<file path="src/rtl/riscv_pkg.sv">
// riscv_pkg: encodings and types shared across the core.
// Holds funct3 load/store codes, mcause values and the LSU state enum.
package riscv_pkg;

  localparam logic [2:0] F3_LB  = 3'b000;
  localparam logic [2:0] F3_LH  = 3'b001;
  localparam logic [2:0] F3_LW  = 3'b010;
  localparam logic [2:0] F3_LBU = 3'b100;
  localparam logic [2:0] F3_LHU = 3'b101;
  localparam logic [2:0] F3_SB  = 3'b000;
  localparam logic [2:0] F3_SH  = 3'b001;
  localparam logic [2:0] F3_SW  = 3'b010;

  localparam logic [3:0] MCAUSE_ILLEGAL  = 4'd2;
  localparam logic [3:0] MCAUSE_LD_MIS   = 4'd4;
  localparam logic [3:0] MCAUSE_LD_FAULT = 4'd5;
  localparam logic [3:0] MCAUSE_ST_MIS   = 4'd6;
  localparam logic [3:0] MCAUSE_ST_FAULT = 4'd7;

  typedef enum logic [1:0] {
    IDLE,
    BUSY,
    DONE
  } lsu_state_t;

  function automatic logic f3_legal(
    input logic [2:0] f3,
    input logic       store
  );
    if (store)
      return f3 inside {F3_SB, F3_SH, F3_SW};
    return f3 inside {F3_LB, F3_LH, F3_LW,
                      F3_LBU, F3_LHU};
  endfunction

endpackage

</file>
<file path="src/rtl/lsu_align.sv">
// lsu_align: byte-lane select, store replication and
// load lane extraction with sign/zero extension.
module lsu_align
  import riscv_pkg::*;
(
  input  logic [2:0]  funct3,
  input  logic [1:0]  offset,
  input  logic [31:0] wdata,
  input  logic [31:0] bus_rdata,
  output logic [3:0]  sel,
  output logic [31:0] bus_wdata,
  output logic [31:0] rdata
);

  logic        is_byte;
  logic        is_half;
  logic        uns;
  logic [31:0] shifted;

  assign is_byte = funct3[1:0] == 2'b00;
  assign is_half = funct3[1:0] == 2'b01;
  assign uns     = funct3[2];
  assign shifted = bus_rdata >> {offset, 3'b000};

  always_comb begin
    sel       = 4'b1111;
    bus_wdata = wdata;
    rdata     = shifted;
    unique case (1'b1)
      is_byte: begin
        sel       = 4'b0001 << offset;
        bus_wdata = {4{wdata[7:0]}};
        rdata     = uns
          ? {24'b0, shifted[7:0]}
          : {{24{shifted[7]}}, shifted[7:0]};
      end
      is_half: begin
        sel       = 4'b0011 << offset;
        bus_wdata = {2{wdata[15:0]}};
        rdata     = uns
          ? {16'b0, shifted[15:0]}
          : {{16{shifted[15]}}, shifted[15:0]};
      end
      default: ;
    endcase
  end

endmodule

</file>
<file path="src/rtl/lsu.sv">
// lsu: RV32I load/store unit with a Wishbone data master.
// One access in flight; illegal/misaligned requests never reach the bus.
module lsu
  import riscv_pkg::*;
#(
  parameter int TIMEOUT = 255
) (
  input  logic        clk_i,
  input  logic        rst_i,
  input  logic        req_i,
  input  logic        is_load_i,
  input  logic        is_store_i,
  input  logic [2:0]  funct3_i,
  input  logic [31:0] addr_i,
  input  logic [31:0] wdata_i,
  input  logic        kill_i,
  output logic        stall_o,
  output logic        done_o,
  output logic [31:0] rdata_o,
  output logic [31:0] mem_addr_o,
  output logic        e_ld_addr_mis_o,
  output logic        e_st_addr_mis_o,
  output logic        e_ld_acc_fault_o,
  output logic        e_st_acc_fault_o,
  output logic        e_illegal_inst_o,
  output logic [31:0] dwbm_addr_o,
  output logic [31:0] dwbm_dat_o,
  output logic [3:0]  dwbm_sel_o,
  output logic        dwbm_we_o,
  output logic        dwbm_cyc_o,
  output logic        dwbm_stb_o,
  input  logic [31:0] dwbm_dat_i,
  input  logic        dwbm_ack_i,
  input  logic        dwbm_err_i
);

  localparam int CW = $clog2(TIMEOUT + 1);

  lsu_state_t  state;
  logic [2:0]  f3_q;
  logic        st_q;
  logic        killed;
  logic [CW-1:0] cnt;

  logic        accept;
  logic        legal;
  logic        mis;
  logic        timeout;
  logic        finish;
  logic        fault;
  logic        quiet;
  logic [2:0]  al_f3;
  logic [1:0]  al_off;
  logic [3:0]  al_sel;
  logic [31:0] al_wdata;
  logic [31:0] al_rdata;

  assign accept = state == IDLE && req_i &&
                  (is_load_i || is_store_i) && !kill_i;
  assign legal  = f3_legal(funct3_i, is_store_i);
  assign mis    = (funct3_i[1:0] == 2'b01 && addr_i[0]) ||
                  (funct3_i[1:0] == 2'b10 &&
                   addr_i[1:0] != 2'b00);
  assign stall_o = !rst_i && (accept || state == BUSY);

  assign timeout = cnt == CW'(TIMEOUT - 1);
  assign finish  = dwbm_ack_i || dwbm_err_i || timeout;
  // ack beats a simultaneous timeout; err always faults
  assign fault   = dwbm_err_i || !dwbm_ack_i;
  assign quiet   = killed || kill_i;

  // request fields in IDLE, latched ones while on the bus
  assign al_f3  = state == IDLE ? funct3_i : f3_q;
  assign al_off = state == IDLE ? addr_i[1:0]
                                : mem_addr_o[1:0];

  lsu_align u_align (
    .funct3    (al_f3),
    .offset    (al_off),
    .wdata     (wdata_i),
    .bus_rdata (dwbm_dat_i),
    .sel       (al_sel),
    .bus_wdata (al_wdata),
    .rdata     (al_rdata)
  );

  always_ff @(posedge clk_i) begin
    if (rst_i) begin
      state            <= IDLE;
      f3_q             <= '0;
      st_q             <= 1'b0;
      killed           <= 1'b0;
      cnt              <= '0;
      done_o           <= 1'b0;
      rdata_o          <= '0;
      mem_addr_o       <= '0;
      e_ld_addr_mis_o  <= 1'b0;
      e_st_addr_mis_o  <= 1'b0;
      e_ld_acc_fault_o <= 1'b0;
      e_st_acc_fault_o <= 1'b0;
      e_illegal_inst_o <= 1'b0;
      dwbm_addr_o      <= '0;
      dwbm_dat_o       <= '0;
      dwbm_sel_o       <= '0;
      dwbm_we_o        <= 1'b0;
      dwbm_cyc_o       <= 1'b0;
      dwbm_stb_o       <= 1'b0;
    end else begin
      done_o           <= 1'b0;
      e_ld_addr_mis_o  <= 1'b0;
      e_st_addr_mis_o  <= 1'b0;
      e_ld_acc_fault_o <= 1'b0;
      e_st_acc_fault_o <= 1'b0;
      e_illegal_inst_o <= 1'b0;
      unique case (state)
        IDLE: begin
          if (accept) begin
            f3_q       <= funct3_i;
            st_q       <= is_store_i;
            killed     <= 1'b0;
            cnt        <= '0;
            mem_addr_o <= addr_i;
            if (!legal) begin
              state            <= DONE;
              done_o           <= 1'b1;
              rdata_o          <= '0;
              e_illegal_inst_o <= 1'b1;
            end else if (mis) begin
              state           <= DONE;
              done_o          <= 1'b1;
              rdata_o         <= '0;
              e_st_addr_mis_o <= is_store_i;
              e_ld_addr_mis_o <= !is_store_i;
            end else begin
              state       <= BUSY;
              dwbm_cyc_o  <= 1'b1;
              dwbm_stb_o  <= 1'b1;
              dwbm_we_o   <= is_store_i;
              dwbm_addr_o <= {addr_i[31:2], 2'b00};
              dwbm_sel_o  <= al_sel;
              dwbm_dat_o  <= al_wdata;
            end
          end
        end
        BUSY: begin
          if (kill_i)
            killed <= 1'b1;
          if (finish) begin
            state      <= DONE;
            cnt        <= '0;
            dwbm_cyc_o <= 1'b0;
            dwbm_stb_o <= 1'b0;
            dwbm_we_o  <= 1'b0;
            done_o     <= !quiet;
            rdata_o    <= (!fault && !st_q) ? al_rdata : '0;
            e_ld_acc_fault_o <= !quiet && fault && !st_q;
            e_st_acc_fault_o <= !quiet && fault && st_q;
          end else begin
            cnt <= cnt + 1'b1;
          end
        end
        DONE: state <= IDLE;
        default: state <= IDLE;
      endcase
    end
  end

endmodule

</file>
<file path="config.mk">
export PLATFORM = asap7
export DESIGN_NAME = lsu
export DESIGN_NICKNAME = d
export VERILOG_FILES = /design/src/rtl/riscv_pkg.sv /design/src/rtl/lsu_align.sv /design/src/rtl/lsu.sv
export SDC_FILE = /design/constraint.sdc
export NUM_CORES = 1
export LEC_CHECK = 0
export ABC_CLOCK_PERIOD_IN_PS = 295
export BUFFER_PORTS_ARGS = -buffer_cell BUFx2_ASAP7_75t_R
export CAP_MARGIN = 20
export CORE_UTILIZATION = 50
export CORNER = BC
export CTS_BUF_LIST = BUFx8_ASAP7_75t_R
export DETAILED_ROUTE_END_ITERATION = 10
export PLACE_DENSITY = 0.82
export SLEW_MARGIN = 40
export SYNTH_ARGS = -nofsm -noshare
export SYNTH_HDL_FRONTEND = slang
export SYNTH_SLANG_ARGS = --single-unit
</file>
<file path="constraint.sdc">
# times in ps, capacitances in fF
create_clock -name clk_i -period 295 [get_ports clk_i]
set_input_delay 59 -clock clk_i [delete_from_list [all_inputs] [get_ports clk_i]]
set_output_delay 59 -clock clk_i [all_outputs]
set_load 5 [all_outputs]
</file>
* Word-level counts from Yosys, hierarchy flattened
Index checks and enable logic that the tools add are counted.
** Operators by class
- Shifts and indexed selects :: 3
- Equality and inequality tests :: 15
- Reduce and logical (&&, ||, !) cells :: 41
- Bitwise gates (word level) :: 6
- Mux-type cells :: 42
- Add/subtract/negate cells :: 1
** Operators by type and width (count)
- 32-bit 2-to-1 mux :: 7
- 32-bit one-hot mux with 2 select lines :: 3
- 32-bit by 5-bit >> shifter with 32-bit output :: 1
- 1-bit 2-to-1 mux :: 17
- 8-bit 2-to-1 mux :: 2
- 8-bit one-hot mux with 2 select lines :: 1
- 1-bit logical AND :: 10
- 2-bit 2-to-1 mux :: 5
- 2-bit != test, second input constant :: 5
- 8-bit by 1-bit adder with 8-bit output, second input constant :: 1
- 8-bit == test, second input constant :: 1
- 1-bit one-hot mux with 2 select lines :: 4
- 4-bit one-hot mux with 2 select lines :: 1
- 4-bit AND reduction :: 2
- 1-bit logical NOT :: 7
- 1-bit logical OR :: 7
- 2-bit by 1-bit == test with 1-bit output, second input constant :: 3
- 3-bit == test, second input constant :: 2
- 1-bit inverter :: 6
- 2-bit AND reduction :: 3
- 3-bit OR reduction :: 2
- 5-bit AND reduction :: 1
- 5-bit nonzero test :: 1
- 5-bit OR reduction :: 1
- other kinds (13) :: 15
** Storage, ports and cells
- Input bits :: 107
- Word-level logic and storage cells :: 126
- Register bits :: 153
- Output and inout bits :: 142

* Logic depth before layout (Yosys ltp)
Gate-level depths: netlist (run 1).
- Word-level depth :: 8
- Mapped depth :: 10
- Mapped depth without buffers :: 6

* Hierarchy
A second synthesis (run 1) with hierarchy kept.
** Second synthesis, totals
- Cell total of the unflattened synthesis :: 908
- Area, all modules :: 109.365 µm²
** Modules (own cells, without submodules)
- lsu :: seq. area each 44.615 µm², times used 1, cells an instance 693, area each 89.769 µm²
- lsu_align :: seq. area each 0.000 µm², times used 1, cells an instance 215, area each 19.596 µm²

* Worst setup path before layout (run 1)
Ideal clock, no wire load.
- Path type :: input-to-reg
- Start :: in is_store_i
- End :: reg rdata_o[24]
- Arrival time :: 236.6 ps
- Path slack :: 48.3 ps
- Setup time :: 10.1 ps
- Data required time :: 284.9 ps
- Buffers on the path :: 3
- Cell stages on the path :: 9
- Cells stage by stage :: BUFx2 -> NOR2x1 -> OR4x1 -> OR2x2 -> BUFx2 -> AND2x4 -> BUFx6f -> AO21x1 -> OA211x2
** Between the ends
- Cells in the longest elaborated chain, start to end :: 5
- Elaborated cells on any way between the ends :: 11
- Classes of those cells :: 2 x eq/ne; 5 x mux; 4 x reduce/logical
** RTL lines
- start: declaration :: line lsu.sv:12 : input logic is_store_i,
- 1-bit 2-to-1 mux / 1-bit logical OR (equally long branches) :: line riscv_pkg.sv:30, lsu.sv:59
- 1-bit 2-to-1 mux / 1-bit logical AND (equally long branches) :: line riscv_pkg.sv:32, lsu.sv:58
- 32-bit 2-to-1 mux / 1-bit logical AND (equally long branches) :: line lsu.sv:123, lsu.sv:59
- 32-bit 2-to-1 mux / 2-bit != test (equally long branches)
- 32-bit one-hot mux with 2 select lines / 4-bit AND reduction (equally long branches)
- end signal: assignment :: line lsu.sv:155 : rdata_o <= (!fault && !st_q) ? al_rdata : '0;
- end: declaration :: line lsu.sv:19 : output logic [31:0] rdata_o,
Several ways; a longest one is shown, not always the timed one. The select of a mux whose other input is x is not followed.
A chain may end at the register's enable or synchronous reset.

* Worst setup path after layout (run 1)
- Start :: reg state[1]
- End :: out stall_o
** Between the ends
- Cells in the longest elaborated chain, start to end :: 6
- Elaborated cells on any way between the ends :: 7
- Classes of those cells :: 1 x eq/ne; 6 x reduce/logical
** RTL lines
- start: declaration :: line lsu.sv:39 : lsu_state_t state;
- start signal: assignment :: line lsu.sv:89 : state <= IDLE;
- start signal: assignment :: line lsu.sv:124 : state <= DONE;
- start signal: assignment :: line lsu.sv:129 : state <= DONE;
- 2-bit logical NOT :: line lsu.sv:58 : assign accept = state == IDLE && req_i &&
- 1-bit logical AND (2 in a row) :: line lsu.sv:58
- 1-bit logical AND :: line lsu.sv:59 : (is_load_i || is_store_i) && !kill_i;
- 1-bit logical OR (*) :: line lsu.sv:64 : assign stall_o = !rst_i && (accept || state == BUSY);
- 1-bit logical AND (*) :: line lsu.sv:64
- end: declaration :: line lsu.sv:17 : output logic stall_o,
Mark *: on every way between the ends. The rest lies on a longest branch, timed or not.

==> results of run 1 <==
-- placed cells by master (no fill, tap or decap), types with 17 or more instances in the layout --
| cell type | synthesis | routed |
|---|---|---|
| AND3x1 | 42 | 42 |
| AO21x1 | 84 | 84 |
| AOI211x1 | 19 | 19 |
| BUFx2 | 63 | 246 |
| BUFx8 | 0 | 17 |
| DFFHQNx1 | 153 | 151 |
| INVx1 | 172 | 171 |
| NAND2x1 | 29 | 29 |
| OA211x2 | 121 | 121 |
| OA21x2 | 17 | 17 |
| OR2x2 | 33 | 33 |
| OR3x1 | 24 | 24 |
-- cell families after synthesis --
kind of cell,share of synthesized area (%)
other,0.0404
buffers and inverters,11.9
XOR/XNOR,0.592
AND/OR/NAND/NOR,14.4
AO/OA/AOI/OAI,31.9
flip-flops,41.2
-- worst min-delay path by stage --
stage | start | endpoint | cells after the start
4_1_cts | addr_i[18] | dwbm_addr_o[18] | 2
6_report | addr_i[10] | dwbm_addr_o[10] | 2
3_3_place_gp | dwbm_dat_o[18] | dwbm_dat_o[18] | 1
3_5_place_dp | dwbm_dat_o[12] | dwbm_dat_o[12] | 1
2_1_floorplan | dwbm_dat_o[8] | dwbm_dat_o[8] | 1
5_1_grt | addr_i[10] | dwbm_addr_o[10] | 2
-- metal layers --
metal	routed length [um]	share of wire (%)	track usage (%)
M2	966	35	25.6
M3	1320	48	22.8
M4	278	10	2.95
M5	176	6.4	5.02
M6	2	0.073	0
M7	0	0	0
-- registers in the layout, indices dropped and copies added, names as in the netlist, 2 cells and up --
register	flops
dwbm_addr_o	30
state	2
rdata_o	32
cnt	8
dwbm_sel_o	4
mem_addr_o	32
f3_q	3
dwbm_dat_o	32
-- cell type report --
type / count / area [um^2]
Sequential cell: 153 / 44.6
Clock inverter: 15 / 3.82
Timing Repair Buffer: 262 / 19.5
Tie cell: 2 / 0.0875
Fill cell: 1117 / 81.6
Tap cell: 108 / 3.15
Inverter: 172 / 7.54
Multi-Input combinational cell: 473 / 50.8
Clock buffer: 17 / 2.97
-- per-stage QoR --
stage	util, %	hold WS, ps
floorplan	-	39.0
global placement	58.7	40.2
detailed placement	58.7	40.1
CTS	61.9	28.2
global route	61.9	26.2
finish	61.9	27.9
-- critical path: cells and delay by family, from the launching register on --
kind          cells  cell delay, ps
flops             1              55
buf+inv           1              22
simple gates      4              96
-- power by group --
part | total, W | internal, W | switching, W
registers | 0.000834 | 0.000822 | 0.0000125
clock network | 0.000709 | 0.000317 | 0.000392
logic | 0.000358 | 0.000155 | 0.000203
total | 0.00190 | 0.00129 | 0.000608
-- timing repair --
action / in CTS / in global routing
resized for setup: 0 / 3
setup endpoints to repair: 0 / 1
hold buffers: 0 / 0
==> metrics.md, run 1 <==
| Metric | Value |
|---|---|
| Total global-route track usage | 11.5% |
| Total Neg Setup Slack | 0 ps |
| Count leader, synth | INVx1 |
| Share of layout cells above drive strength 1 | 46.5% |
| Top cell type's share of synthesized area | 41.2% |
| CP Launch Type | flop |
| Final instance area | 133 um^2 |
| Static Leak | 86.4 nW |
| Max Slew Vio Count | 0 |
| Largest net degree at the start of global routing | 108 |
| I/O Buffers | 246 |
| Fin nets | 1,188 |
| Crit Path Max Fanout | 11 |
| Run status | complete, no violations |
| Slew margin rel. | 61.3% |
| Drt via density | 7.49 |
| First-pass GRT wire length | 4.15 mm |
| Crit path DAT | 224 ps |
| Hold Violations, Final | 0 |
| Initial core utilization | 50.6% |
| Post-DRT Antenna Nets | 0 |
| H-tree levels | 4 |
| Synth cell types | 35 |
| Area Overhead vs Synth | 22.4% |
| Least-Margin Pin Slew | 124 ps |
| 1st-pass router iterations | 4 |
| Final worst slack | 11.6 ps |
| Max Cap Viol | 0 |
| Longest Clk Path Bufs | 2 |
| Syn Area/Cell | 0.125 um^2 |
| Die area | 279 um^2 |
| # setup viols final | 0 |
| Area after DPL | 126 um^2 |
| Worst Setup End Kind | primary output |
| Tmin final | 283 ps |
| Core Region | 214 um^2 |
| Final wirelength | 2.74 mm |
| Clock transition at path regs | 17 ps |
| Die Wd | 16.7 um |
| Seq cells post-synth | 153 |
| 1st-iter DRT viols | 291 |
| Clock latency on the worst-skew pair | 50 ps |
| Via count | 9,006 |
| Post-CTS Setup Inserts | 0 |
| Site row count | 54 |
| HP Class | input pin to flop |
| Antenna diodes | 0 |
| FMAX | 3530 MHz |
| Clock Skews | 4.23 ps |
| Num CTS Buffers | 17 |
| Register area share after synthesis | 41.2% |
| Num ports | 249 |
| Die height | 16.7 um |
| # DRC | 0 |
| Mapped cell area | 108 um^2 |
| Max IR drop VDD | 0.00501 V |
| Async SR Flop Fraction | 0% |
| CP peak stage delay | 55 ps |
| Main synth FF type | DFFHQNx1 |
| Power per cell area | 14,300 mW/mm^2 |
| Root cell of the clock tree | BUFx8 |
| RSZ-0062 raised after global routing | false |
| CP max stage cell | DFFHQNx2 |
| Critical-path cell list | NAND2x2 > OR4x2 > AND2x2 > NOR2x1 > BUFx2 |
| Worst Setup Path Type | flop to primary output |
| FF-to-FF Start | state[1] |
| Ranking of synthesized cells by area | DFFHQNx1 41%, OA211x2 13%, INVx1 6.9%, AO21x1 6.8%, BUFx2 4.2% |
| YS warnings | 1 |
| Flop2flop setup slack | 34 ps |
| Routed wire length per instance | 2.28 um |
| Post-Layout Cell Count | 1,202 |
| Global route overflow | 0 |
| Clk sinks | 153 |
| Pre-CTS setup slack | 28.1 ps |
| Final GP Congestion | 0.627 |
| Synth area leader | DFFHQNx1 |
| Worst Setup SP | state[1] |
| RR Endpoint | rdata_o[23] |
| Worst Path Required | 236 ps |
| Worst setup path end | stall_o |
| Cells after Synth | 869 |
| Detailed placement HPWL | 2.05 mm |
| R2R depth | 6 |
| CTS tree | done |
| Number of global-route vias before repair | 8,158 |
| Placed cell count | 1,170 |
| Fin crit share | 96.1% |
| Overall power | 0.00190 W |
| Top cells by count, synth | 172 x INVx1, 153 x DFFHQNx1, 121 x OA211x2 |
(Power assumes the default switching activity.)
==> run 2, diff against run 1 <==
- SYNTH_HIERARCHICAL: default -> 1
- SYNTH_MINIMUM_KEEP_SIZE: default -> 0
==> run 2 against run 1 <==
  * Area after synthesis rose by 0.98%
  * Global-route usage shrank 0.52 points
  * First-iteration DRC count grew 15%
  * Register-to-register slack lost 22 ps
  * Worst setup slack improved by 0.62 ps
  * Combinational power grew 12%
  * Die area is 0.86% higher
  * Utilization fell by 0.74 points
  * Clock skew about the same
  * Fmax up 0.22%
  * Hold slack worse by 3.3 ps
  * Largest power group unchanged
  * Highest routed layer is now M5
==> metrics.md, run 2 <==
| Metric | Value |
|---|---|
| Crit path DAT | 324 ps |
| Synth area leader | DFFHQNx1 |
| Internal power | 0.00131 W |
| Top cells by count, synth | 159 x INVx1, 153 x DFFHQNx1, 103 x OA211x2 |
| Syn Area/Cell | 0.120 um^2 |
| Net Switching | 0.000607 W |
| Fin nets | 1,210 |
| # setup viols final | 0 |
| Clock latency on the worst-skew pair | 49 ps |
| Num ports | 249 |
| Top cell type's share of synthesized area | 40.8% |
| Synth cell types | 34 |
| Worst Path Required | 336 ps |
| 1st-pass router iterations | 5 |
| Count leader, synth | INVx1 |
| Sequential share of power | 43.3% |
| Least-Margin Pin Slew | 118 ps |
| H-tree levels | 4 |
| Die area | 282 um^2 |
| Commonest non-fill, non-tap cell in the layout | BUFx2 |
| Die Wd | 16.8 um |
| Tmin final | 283 ps |
| Max Slew Vio Count | 0 |
| YS warnings | 33 |
| Clock Skews | 4.27 ps |
| Main synth FF type | DFFHQNx1 |
| Via count | 8,932 |
| Hold Violations, Final | 0 |
| 1st-iter DRT viols | 336 |
| # DRC | 0 |
| Mapped cell area | 109 um^2 |
| Cells after Synth | 908 |
| Post-DRT Antenna Nets | 0 |
| Max IR drop VDD | 0.00499 V |
| I/O Buffers | 246 |
| Slew margin rel. | 63.1% |
| Post-CTS Setup Inserts | 0 |
| HP Class | input pin to flop |
| Total Neg Setup Slack | 0 ps |
| Longest Clk Path Bufs | 2 |
| Cts hold-fix bufs | 0 |
| Async SR Flop Fraction | 0% |
| Post-Layout Cell Count | 1,224 |
| Run status | complete, no violations |
| Final GP Congestion | 0.552 |
| Static Leak | 87.0 nW |
| Die height | 16.8 um |
| Number of global-route vias before repair | 8,218 |
| Crit Path Max Fanout | 30 |
| Clk sinks | 153 |
| Detailed placement HPWL | 1.86 mm |
| Total global-route track usage | 11.0% |
| Most frequent cells in the layout | 246 x BUFx2, 158 x INVx1, 153 x DFFHQNx1, 103 x OA211x2, 96 x AO21x1 |
| RSZ-0062 raised after global routing | false |
| First-pass GRT wire length | 4.05 mm |
| Seq cells post-synth | 153 |
| Share of layout cells above drive strength 1 | 49.6% |
| CTS tree | done |
| Register area share after synthesis | 40.8% |
| Ranking of synthesized cells by area | DFFHQNx1 41%, OA211x2 11%, AO21x1 7.7%, INVx1 6.4%, AND2x2 5.6% |
| Antenna diodes | 0 |
| Largest regs | dwbm_dat_o: 32 flops, mem_addr_o: 32 flops, rdata_o: 32 flops |
| Initial core utilization | 50.9% |
| Largest net degree at the start of global routing | 75 |
| Final wirelength | 2.62 mm |
| Global route overflow | 0 |
| Sw Ratio | 31.6% |
| Site row count | 54 |
| Power per cell area | 14,600 mW/mm^2 |
| Num CTS Buffers | 17 |
| FMAX | 3540 MHz |
| Worst Setup End Kind | flop |
| Fin crit share | 95.9% |
| Placed cell count | 1,192 |
| Core Region | 215 um^2 |
| Clock power share | 35.9% |
| Logic pwr share | 20.8% |
| Drt via density | 7.30 |
| Root cell of the clock tree | BUFx8 |
| CTS-repair resized insts | 0 |
| Max Cap Viol | 0 |
| Routed wire length per instance | 2.14 um |
| Clock transition at path regs | 16 ps |
| CP Launch Type | flop |
| Area Overhead vs Synth | 20.2% |
| Worst Setup Path Type | flop to flop |
[run 2: changes by cell type after synthesis, moves of 15 or more]
| cell | change |
|---|---|
| AND2x2 | +55 |
| AOI211x1 | -17 |
| AND3x1 | -23 |
| AO32x2 | +29 |
| AO222x2 | -15 |
| OR3x1 | +46 |
| OA211x2 | -18 |
[run 2: area by class of cell]
cell class	count	area [um^2]
timing repair buffer	262	19.5
multi-input combinational	507	50.9
sequential	153	44.6
fill	1149	83.5
clock buffer	17	2.97
tie	2	0.0875
tap	108	3.15
clock inverter	15	3.18
inverter	160	7.06
[run 2: cell families (layout without fill, tap and decap cells)]
kind of cell / count (synthesis) / count (layout) / share of synthesized area (%)
other cells: 1 / 2 / 0.0400
buf+inv: 247 / 454 / 12.7
simple gates: 236 / 236 / 19.3
compound gates: 270 / 270 / 27.1
flops: 153 / 153 / 40.8
xor+xnor: 1 / 1 / 0.147
[run 2: per-stage QoR]
step / setup slack (ps) / util [%] / hold slack [ps] / instance area, um^2 / power [W]
4_1_cts: 15.1 / 61.2 / 23.6 / 131 / 0.00193
6_report: 12.2 / 61.2 / 24.6 / 131 / 0.00192
3_3_place_gp: 15.2 / 58.3 / 40.3 / 125 / 0.00126
5_1_grt: 0.785 / 61.2 / 22.5 / 131 / 0.00197
2_1_floorplan: 27.4 / - / 37.2 / 109 / 0.00118
3_5_place_dp: 11.6 / 58.3 / 39.3 / 125 / 0.00126
[run 2: final timing paths]
| path | slack, ps | to | start | cells past startpoint |
|---|---|---|---|---|
| worst max-delay path | 12 | rdata_o[29] | state[1] | 9 |
| worst min-delay path | 25 | cnt[1] | rst_i | 2 |
| worst max register to register | 12 | rdata_o[29] | state[1] | 9 |
| worst min register to register | 37 | e_ld_acc_fault_o | st_q | 1 |
[run 2: power by group through the flow]
stage / sequential (W) / combinational [W] / clock [W]
2_1_floorplan: 0.000858 / 0.000320 / 0
3_3_place_gp: 0.000859 / 0.000396 / 0
3_5_place_dp: 0.000859 / 0.000398 / 0
4_1_cts: 0.000833 / 0.000399 / 0.000694
5_1_grt: 0.000833 / 0.000415 / 0.000720
6_report: 0.000832 / 0.000400 / 0.000690
[run 2: per-layer routing]
| metal | global-route usage, % | up-vias | routed length, um |
|---|---|---|---|
| M5 | 4.24 | 0 | 144 |
| M3 | 20.6 | 704 | 1190 |
| M6 | 0 | 0 | 0 |
| M4 | 4.94 | 165 | 363 |
| M2 | 24.5 | 4592 | 922 |
| M7 | 0 | - | 0 |
| M1 | - | 3471 | - |
[run 2: worst max-delay path, cell delays in order, from the launching register on]
cell and delay, ps:
DFFHQNx1 49, NAND2x1 42, NAND2x1 10, OA21x2 24, INVx4 25, AOI211x1 29
AOI211x1 15, BUFx3 30, AO221x2 24, AO32x2 20
